===== src/rtl/rr_merge4_pkg.sv =====
// Shared constants for the 4-to-1 round-robin stream merger.
package rr_merge4_pkg;

  localparam int unsigned NUM_CH = 4;
  localparam int unsigned SEL_W  = 2;

  localparam logic ST_IDLE = 1'b0;
  localparam logic ST_LOCK = 1'b1;

endpackage


===== src/rtl/rr_arb4.sv =====
// Rotated-priority arbiter: grants the first requester after ptr, wrapping back to ptr itself.
module rr_arb4
  import rr_merge4_pkg::*;
(
  input  logic [NUM_CH-1:0] req,
  input  logic [SEL_W-1:0]  ptr,
  output logic [SEL_W-1:0]  gnt_idx,
  output logic              gnt_any
);

  logic [SEL_W-1:0] w_cand;

  // Walk from lowest priority to highest so the last hit is the winner.
  always_comb begin
    gnt_idx = '0;
    w_cand  = '0;
    gnt_any = |req;
    for (int k = int'(NUM_CH); k >= 1; k--) begin
      w_cand = ptr + SEL_W'(k);
      if (req[w_cand]) begin
        gnt_idx = w_cand;
      end
    end
  end

endmodule


===== src/rtl/rr_merge4.sv =====
// 4-to-1 packet-aware round-robin merger with a single full-throughput output register.
module rr_merge4
  import rr_merge4_pkg::*;
#(
  parameter int unsigned DATA_W = 8
) (
  input  logic                     clk,
  input  logic                     rst,
  input  logic [NUM_CH-1:0]        in_valid,
  output logic [NUM_CH-1:0]        in_ready,
  input  logic [NUM_CH*DATA_W-1:0] in_data,
  input  logic [NUM_CH-1:0]        in_last,
  output logic                     out_valid,
  input  logic                     out_ready,
  output logic [DATA_W-1:0]        out_data,
  output logic                     out_last,
  output logic [SEL_W-1:0]         out_sel
);

  logic              r_state;
  logic              w_state_nxt;
  logic [SEL_W-1:0]  r_rr_ptr;
  logic [SEL_W-1:0]  r_lock_ch;
  logic              r_out_valid;
  logic [DATA_W-1:0] r_out_data;
  logic              r_out_last;
  logic [SEL_W-1:0]  r_out_sel;

  logic              w_load;
  logic [SEL_W-1:0]  w_gnt_idx;
  logic              w_gnt_any;
  logic [SEL_W-1:0]  w_src;
  logic              w_src_valid;
  logic [DATA_W-1:0] w_src_data;
  logic              w_src_last;
  logic              w_xfer;

  rr_arb4 u_arb (
    .req     (in_valid),
    .ptr     (r_rr_ptr),
    .gnt_idx (w_gnt_idx),
    .gnt_any (w_gnt_any)
  );

  assign w_load      = ~r_out_valid | out_ready;
  // A locked packet owns the mux until its last beat.
  assign w_src       = (r_state == ST_LOCK) ? r_lock_ch : w_gnt_idx;
  assign w_src_valid = in_valid[w_src];
  assign w_src_last  = in_last[w_src];
  assign w_src_data  = in_data[32'(w_src) * DATA_W +: DATA_W];
  assign w_xfer      = ~rst & w_load & w_src_valid;

  always_comb begin
    in_ready = '0;
    if (!rst && w_load && ((r_state == ST_LOCK) || w_gnt_any)) begin
      in_ready[w_src] = 1'b1;
    end
  end

  always_comb begin
    w_state_nxt = r_state;
    if (w_xfer) begin
      w_state_nxt = w_src_last ? ST_IDLE : ST_LOCK;
    end
  end

  always_ff @(posedge clk) begin
    if (rst) begin
      r_state <= ST_IDLE;
    end else begin
      r_state <= w_state_nxt;
    end
  end

  // Output register, arbitration pointer and lock owner.
  always_ff @(posedge clk) begin
    if (rst) begin
      r_out_valid <= 1'b0;
      r_out_data  <= '0;
      r_out_last  <= 1'b0;
      r_out_sel   <= '0;
      r_rr_ptr    <= SEL_W'(NUM_CH - 1);
      r_lock_ch   <= '0;
    end else if (w_load) begin
      r_out_valid <= w_xfer;
      if (w_xfer) begin
        r_out_data <= w_src_data;
        r_out_last <= w_src_last;
        r_out_sel  <= w_src;
        if (r_state == ST_IDLE) begin
          r_rr_ptr  <= w_src;
          r_lock_ch <= w_src;
        end
      end
    end
  end

  assign out_valid = r_out_valid;
  assign out_data  = r_out_data;
  assign out_last  = r_out_last;
  assign out_sel   = r_out_sel;

endmodule

===== config.mk =====
export PLATFORM = asap7
export DESIGN_NAME = rr_merge4
export DESIGN_NICKNAME = d
export VERILOG_FILES = /design/src/rtl/rr_merge4_pkg.sv /design/src/rtl/rr_arb4.sv /design/src/rtl/rr_merge4.sv
export SDC_FILE = /design/constraint.sdc
export NUM_CORES = 1
export LEC_CHECK = 0
export BUFFER_PORTS_ARGS = -buffer_cell BUFx2_ASAP7_75t_R
export CAP_MARGIN = 20
export CORE_UTILIZATION = 50
export CORNER = BC
export DETAILED_ROUTE_END_ITERATION = 8
export PLACE_DENSITY = 0.8
export SLEW_MARGIN = 10
export SYNTH_ARGS = -nofsm -noshare
export SYNTH_HDL_FRONTEND = slang
export SYNTH_SLANG_ARGS = --single-unit

===== constraint.sdc =====
# times in ps, capacitances in fF
create_clock -name clk -period 510 [get_ports clk]
set_input_delay 102 -clock clk [delete_from_list [all_inputs] [get_ports clk]]
set_output_delay 102 -clock clk [all_outputs]
set_load 5 [all_outputs]

==> results.ini, run 1 <==
[layout]
multi_input_area_um2=14.2
register_area_um2=4.96
flow.area_growth_from_synthesis_pct=24.3
antennaDiodeCount=0
final_cells=279
drive_gt1_share_pct=48.9
nNetsFinal=277
nFillCells=249

[synthesis]
yosys_warnings=1
synth_nets=224
ys_seq_area_share_pct=23.2
synth_area_leader_cell=DFFHQNx1
netlist_top_cells_area=DFFHQNx1, OA21x2, AOI21x1
synthesis.instances=181
synth_top_area_share_pct=23.2
syn_area_um2=21.3
synth.distinct_cells=25
synth_area_per_cell_um2=0.118
ys_ff_latch=17

[pwr]
peakVddDrop_mv=5.46
leakage_nw=14.8
powerDensity_nw_per_um2=18300

[floorplan]
core_um2=40.2
die_h_um=8.53
dieArea_um2=72.8
die_x_um=8.53
num_io_pins=59
start_util_pct=53.0
num_rows=23

[global_routing]
grt_start_max_net_pins=23
grt_pass1_vias=1777
track_usage_pct=7.85
grt_pass1_wl_um=727
gr-total-overflow=0

[run]
cap_viol_max_count=0

[placement]
portBuffers=58
routabilityCongestion=0.521
dp_cells=275
hpwl_um=359

[timing]
max_slew.worst_pin.slew_ps=75.5
max-slew-margin-rel_pct=76.4
fin_crit_ps=401
setup_tns_ps=0
skew_ps=3.13
slew_violations=0
rsz0062_at_grt=false
clock.fmax_mhz=2490
hold_viol=0
post-route-period-util_pct=78.7
setup_viol=0

[clocking]
postCtsHoldBufs=0
cts_resized=0
postCtsSetupBuffers=0
clock-root-buffer=BUFx2
path_clk_slew_ps=23
cts_tree=done
clkLatencyLatePin_ps=33
cts.sinks=17
cts_buffer_depth=2
cts_made_buffers=3
h-tree-depth=1

[critical_path]
r2r_slack_ps=211
cp_slowest_cell=OA31x2
r2r-start=r_rr_ptr[1]
worstPathArrival_ps=299
crit_fanout=22
crit_type=primary input to output pin
critPathMaxStageDelay_ps=42
endpoint_kind=output pin
cp.required_ps=408
cp-start-kind=primary input
crit_chain=BUFx2, NOR2x1, AO32x1, OA31x2, NOR2x1, INVx1, AND3x1, BUFx2
crit_start=in_valid[0]

[detailed_routing]
vias_per_cell=6.80
drt_iter0_markers=35
route.m4.wl_um=53
drc=0
antenna_left=0
route.m3.wl_um=191
wl_m2_um=170
drt-total-wl_um=448
firstDrtPassIters=4
via_count=1898
wl_per_cell_um=1.61

[hold_path]
min_from=out_sel[1]
hp-class=flip-flop to flip-flop

[outcome]
outcome=finished, final reports clean

state kept, by name, summed over array words and instances (netlist names):
register	count
out_valid	1
out_sel	2
out_data	8
r_state	1
r_lock_ch	2
out_last	1
r_rr_ptr	2
worst max-delay path: cells and delay by family:
kind,cells,cell delay [ps]
compound gates,2,64
buf+inv,3,59
simple gates,3,70
final cells by class:
class	instances	share of cell area, %
repair buffers	61	16.9
inverters	24	3.96
flip-flops and latches	17	18.7
well taps	46	5.05
clock buffers	4	1.70
multi-input cells	127	53.7
layout by cell type (no fill, tap or decap), drive strengths merged, types with 2 or more instances in the layout:
cell	instances
OR2	3
OA211	6
DFFHQN	17
AO21	2
AOI211	9
AND4	3
OR3	4
AO221	10
NOR2	18
OA21	36
OR4	2
BUF	65
AOI21	16
AND3	6
INV	24
NAND2	4
routing by layer:
metal / up-vias / part of all wire (%) / global-route usage [%]
M4: 35 / 12 / 3.49
M3: 132 / 43 / 13.8
M6: 0 / 0 / 0
M5: 0 / 7.4 / 4.53
M1: 756 / - / -
M2: 975 / 38 / 17.1
M7: - / 0 / 0
synthesized netlist by cell type:
library cell and instances:
DFFHQNx1 17, AO221x1 10, AOI21x1 16, AOI211x1 9, INVx1 24, BUFx6f 2
OA31x2 1, OA211x2 6, NAND2x1 4, AND2x2 1, AND4x1 3, OAI21x1 1
OAI22x1 1, AND3x1 6, OR2x2 3, NOR3x1 1, BUFx2 11, OA21x2 36
AO211x2 1, OR3x1 4, NOR2x1 18, OA22x2 1, OR4x1 2, AO32x1 1
AO21x1 2
power breakdown:
group          internal [W]  switching (W)  leakage, nW
logic              0.000143       0.000196         11.7
clock network     0.0000212      0.0000164        0.359
registers         0.0000892      0.0000184         2.68
cell families (layout without fill, tap and decap cells):
logic type / Yosys count / count (layout) / synth area share (%)
AND/OR/NAND/NOR: 42 / 42 / 17.9
AO/OA/AOI/OAI: 85 / 85 / 48.8
flip-flops: 17 / 17 / 23.2
buffers and inverters: 37 / 89 / 10.0
per-stage QoR:
stage | instance area, um^2 | hold slack [ps] | worst slack (ps) | util [%] | total power [W]
2_1_floorplan | 21.3 | 51.3 | 143 | - | 0.000412
3_3_place_gp | 26.1 | 51.6 | 116 | 64.8 | 0.000448
3_5_place_dp | 26.1 | 51.7 | 110 | 64.8 | 0.000449
4_1_cts | 26.5 | 52.2 | 109 | 65.9 | 0.000485
5_1_grt | 26.5 | 54.2 | 102 | 65.9 | 0.000502
6_report | 26.5 | 52.1 | 109 | 65.9 | 0.000485
final timing paths:
path                            depth (start not counted)     endpoint
worst max register to register                          7  out_data[1]
worst min-delay path                                    2   out_sel[1]
worst min register to register                          2   out_sel[1]
worst max-delay path                                    8  in_ready[3]
No activity file was read; power rests on OpenSTA's default activity.
==> inputs of run 2 (changes only) <==
- clock period: 510 -> 410 ps (I/O delays scaled with it)
==> results.ini, run 2 (synthesis gave the netlist of run 1 again) <==
[global_routing]
grt_pass1_vias=1774  ; -0.17%
use_m3_pct=13.0  ; -0.73 points
grt_start_max_net_pins=22  ; -4.3%
grt_pass1_wl_um=737  ; +1.4%
gr-total-overflow=0  ; unchanged
grt.m2_usage_pct=18.4  ; +1.3 points
track_usage_pct=8.04  ; +0.19 points
busiest_layer=M2
grtUsagem4_pct=3.43  ; -0.059 points

[pwr]
leakage_nw=14.6  ; -0.82%
power.total_w=0.000592  ; +22%
p_switching_w=0.000287  ; +24%
peakVddDrop_mv=7.04  ; +29%
powerDensity_nw_per_um2=22400  ; +22%
switching_share_pct=48.5  ; +0.86 points
internal-power_w=0.000305  ; +20%
p_seq_share_pct=22.6  ; +0.4 points
p_clk_share_pct=5.5  ; -2.2 points
combinationalPowerShare_pct=71.9  ; +1.8 points

[run]
cap_viol_max_count=0  ; unchanged

[timing]
hold_viol=0  ; unchanged
hold_slack_ps=52.8  ; +0.625 ps
clock.fmax_mhz=2820
max-slew-margin-rel_pct=74.7  ; -1.7 points
max_slew.worst_pin.slew_ps=80.9  ; +5.36 ps
fin_crit_ps=355
setup_viol=0  ; unchanged
post-route-period-util_pct=86.5
slew_violations=0  ; unchanged
setup_tns_ps=0  ; unchanged
skew_ps=1.87  ; -1.27 ps
setup_ws_ps=55.4  ; -53.1 ps
rsz0062_at_grt=false

[layout]
antennaDiodeCount=0  ; unchanged
nNetsFinal=278  ; +0.36%
nFillCells=256  ; +2.8%
final_common_cell=BUFx2
largest_reg_flops=8  ; unchanged
register_area_um2=4.96  ; unchanged
mostFrequentLayoutCells=BUFx2, OA21x2, INVx1
multi_input_area_um2=14.2  ; unchanged
post-route-util_pct=65.8  ; -0.18 points
flow.area_growth_from_synthesis_pct=24.0
drive_gt1_share_pct=49.1  ; +0.22 points

[clocking]
postCtsHoldBufs=0  ; unchanged
postCtsSetupBuffers=0  ; unchanged
cts_resized=0  ; unchanged
cts_buffer_depth=2  ; unchanged
cts_tree=done
cts.sinks=17  ; unchanged
clkLatencyLatePin_ps=32  ; about the same
path_clk_slew_ps=21  ; -2 ps
cts_made_buffers=3  ; unchanged
h-tree-depth=1  ; unchanged
clock-root-buffer=BUFx2

[critical_path]
endpoint_kind=output pin
crit_type=primary input to output pin
crit_chain=BUFx2, NOR2x1, OA21x2, OA211x2, NOR2x1, BUFx3, AND3x1, BUFx2
worstPathArrival_ps=273  ; -27 ps
cpLargestDelayFamily=buffers and inverters
cp_slowest_cell=OA211x2
critPathMaxStageDelay_ps=42  ; about the same
crit_fanout=21  ; -4.5%
cp.required_ps=328  ; -80 ps
path_buf_inv=3  ; unchanged
cp-start-kind=primary input

[detailed_routing]
vias_per_cell=6.56  ; -3.6%
drc=0  ; unchanged
drt-total-wl_um=452  ; +0.89%
drt_iter0_markers=42  ; +20%
antenna_left=0  ; unchanged
via_count=1836  ; -3.3%
wl_per_cell_um=1.61  ; +0.53%
firstDrtPassIters=3  ; -1

[placement]
hpwl_um=359  ; about the same
portBuffers=58  ; unchanged
post-place-ws_ps=57.1  ; -53.3 ps
routabilityCongestion=0.532  ; +2.0%

[floorplan]
core_um2=40.2  ; unchanged
start_util_pct=53.0  ; unchanged
num_rows=23  ; unchanged
die_h_um=8.53  ; unchanged
num_io_pins=59  ; unchanged
die_x_um=8.53  ; unchanged
dieArea_um2=72.8  ; unchanged

[outcome]
outcome=finished, final reports clean

[hold_path]
hp-class=flip-flop to flip-flop

## run 2: layout make-up
class | count | share of cell area, %
Multi-Input combinational cell | 127 | 53.8
Sequential cell | 17 | 18.7
Timing Repair Buffer | 62 | 17.3
Tap cell | 46 | 5.07
Inverter | 24 | 3.97
Clock buffer | 4 | 1.10
## run 2: worst min-delay path, cell delays in order, from the launching register on
cell and delay [ps]:
DFFHQNx1 37, INVx1 8, OA211x2 22
## run 2: metal layers
layer / vias up / routed length, um
M1: 758 / -
M2: 912 / 169
M3: 133 / 181
M4: 33 / 61
M5: 0 / 39
M6: 0 / 0
M7: - / 0
## run 2: power groups by stage
stage	combinational (W)	sequential [W]	clock (W)
floorplan	0.000382	0.000131	0
global placement	0.000424	0.000136	0
detailed placement	0.000425	0.000136	0
CTS	0.000426	0.000134	0.0000326
global route	0.000445	0.000136	0.0000341
finish	0.000426	0.000134	0.0000323
## run 2: path summary, 6_finish.rpt
| kind | to | startpoint | slack (ps) | depth (start not counted) |
|---|---|---|---|---|
| worst max-delay path | in_ready[0] | in_valid[0] | 55 | 8 |
| worst max register to register | out_sel[1] | r_rr_ptr[1] | 111 | 8 |
| worst min register to register | out_sel[1] | out_sel[1] | 53 | 2 |
| worst min-delay path | out_sel[1] | out_sel[1] | 53 | 2 |
## run 2: stage by stage
step	cell area, um^2	cells
6_report	26.5	280
5_1_grt	26.5	280
4_1_cts	26.5	280
3_5_place_dp	26.2	276
3_3_place_gp	26.2	276
2_1_floorplan	21.3	181
==> inputs of run 3 (changes only) <==
- BUFFER_PORTS_ARGS: -buffer_cell BUFx2_ASAP7_75t_R -> -buffer_cell BUFx4_ASAP7_75t_R
- CORE_UTILIZATION: 50 -> 46
- PLACE_DENSITY: 0.8 -> 0.78
- clock period: 410 -> 290 ps (I/O delays scaled with it)
==> results.ini, run 3 (synthesis gave the netlist of run 1 again) <==
[outcome]
outcome=finished, final reports clean

[global_routing]
grt_start_max_net_pins=21  ; -4.5%
gr-total-overflow=0  ; unchanged
grt_pass1_vias=1813  ; +2.2%
grt_pass1_wl_um=801  ; +8.7%
track_usage_pct=8.10  ; +0.057 points

[timing]
max_slew.worst_pin.slew_ps=54.3  ; -26.6 ps
fin_crit_ps=284
hold_viol=0  ; unchanged
skew_ps=1.87  ; +0.00851 ps
setup_tns_ps=0  ; unchanged
rsz0062_at_grt=false
max-slew-margin-rel_pct=83.0  ; +8.3 points
slew_violations=0  ; unchanged
setup_viol=0  ; unchanged
post-route-period-util_pct=98.1
clock.fmax_mhz=3520

[pwr]
leakage_nw=17.6  ; +20%
powerDensity_nw_per_um2=31600  ; +41%
power.total_w=0.000928  ; +57%
peakVddDrop_mv=7.09  ; +0.76%

[floorplan]
core_um2=43.7  ; +8.7%
num_rows=24  ; +4.3%
start_util_pct=48.8  ; -4.2 points
die_h_um=8.81  ; +3.3%
num_io_pins=59  ; unchanged
dieArea_um2=77.6  ; +6.6%
die_x_um=8.81  ; +3.3%

[placement]
portBuffers=58  ; unchanged
hpwl_um=381  ; +6.1%
routabilityCongestion=0.522  ; -1.9%

[clocking]
cts_made_buffers=3  ; unchanged
cts_tree=done
clkLatencyLatePin_ps=32  ; about the same
h-tree-depth=1  ; unchanged
cts_buffer_depth=2  ; unchanged
cts.sinks=17  ; unchanged
path_clk_slew_ps=21  ; about the same
clock-root-buffer=BUFx2

[layout]
flow.area_growth_from_synthesis_pct=37.6
mostFrequentLayoutCells=BUFx4, OA21x2, INVx1
drive_gt1_share_pct=53.7  ; +4.5 points
antennaDiodeCount=0  ; unchanged
largest_reg_flops=8  ; unchanged
nNetsFinal=288  ; +3.6%
final_common_cell=BUFx4

[detailed_routing]
via_count=1876  ; +2.2%
antenna_left=0  ; unchanged
drc=0  ; unchanged
drt_iter0_markers=38  ; -9.5%
drt-total-wl_um=482  ; +6.6%
firstDrtPassIters=2  ; -1
vias_per_cell=6.42  ; -2.0%
wl_per_cell_um=1.65  ; +2.3%

[critical_path]
cp.required_ps=232  ; -96 ps
endpoint_kind=output pin
crit_chain=INVx1, NAND2x1, OA31x2, NOR2x2, BUFx6f, AND3x1, BUFx4
crit_fanout=10  ; -52%
cp-start-kind=flip-flop
crit_type=flip-flop to output pin
cp_slowest_cell=DFFHQNx2
critPathMaxStageDelay_ps=55  ; +13 ps
worstPathArrival_ps=226  ; -46 ps

[run]
cap_viol_max_count=0  ; unchanged

[hold_path]
hp-class=flip-flop to flip-flop

[run 3: changes by cell type in the layout (fill, tap and decap cells not counted), sizes merged]
cell	previous run	this run
BUF	66	76
[run 3: final timing paths]
| path | from | to | slack [ps] | cells past startpoint |
|---|---|---|---|---|
| worst max-delay path | r_state | in_ready[1] | 6 | 7 |
| worst min-delay path | out_sel[1] | out_sel[1] | 52 | 2 |
| worst max register to register | r_rr_ptr[1] | out_data[4] | 24 | 9 |
| worst min register to register | out_sel[1] | out_sel[1] | 52 | 2 |
[run 3: cell type report]
| cell class | count | area [um^2] |
|---|---|---|
| Fill cell | 256 | 14.4 |
| Sequential cell | 17 | 5.00 |
| Multi-Input combinational cell | 127 | 14.3 |
| Inverter | 24 | 1.08 |
| Tap cell | 48 | 1.40 |
| Timing Repair Buffer | 72 | 7.30 |
| Clock buffer | 4 | 0.292 |
[run 3: metrics by stage]
stage	std cells	instance area, um^2	setup slack, ps	utilization (%)	hold slack [ps]
4_1_cts	289	29.0	0.455	66.4	52.8
6_report	292	29.4	5.63	67.2	52.3
3_5_place_dp	282	28.4	6.76	65.0	52.6
2_1_floorplan	181	21.3	10.5	-	51.3
3_3_place_gp	282	28.4	9.71	65.0	51.4
5_1_grt	292	29.4	0.714	67.2	54.4
[run 3: power by group]
| part | internal [W] | leakage (nW) | switching (W) |
|---|---|---|---|
| Clock | 0.0000184 | 0.174 | 0.0000269 |
| Sequential | 0.000159 | 2.77 | 0.0000323 |
| Combinational | 0.000328 | 14.6 | 0.000364 |
| Total | 0.000506 | 17.6 | 0.000423 |
[run 3: critical path: cells and delay by family, from the launching register on]
kind	cells	cell delay [ps]
compound gates	1	30
buf+inv	3	61
flops	1	55
simple gates	3	44
[run 3: routing by layer]
layer | vias up | share of wire, % | routed length, um | track usage [%]
M1 | 778 | - | - | -
M2 | 931 | 39 | 190 | 18.3
M6 | 0 | 0 | 0 | 0
M3 | 133 | 42 | 201 | 13.9
M7 | - | 0 | 0 | 0
M4 | 34 | 11 | 54 | 2.93
M5 | 0 | 7.5 | 36 | 4.79
[run 3: what timing repair did]
item                                    4_1_cts  5_1_grt
gates resized for setup                       3        3
endpoints found under the setup margin        4        4
hold buffers                                  0        0
gates cloned                                  1        0
setup buffers                                 2        3
pin swaps                                     0        1
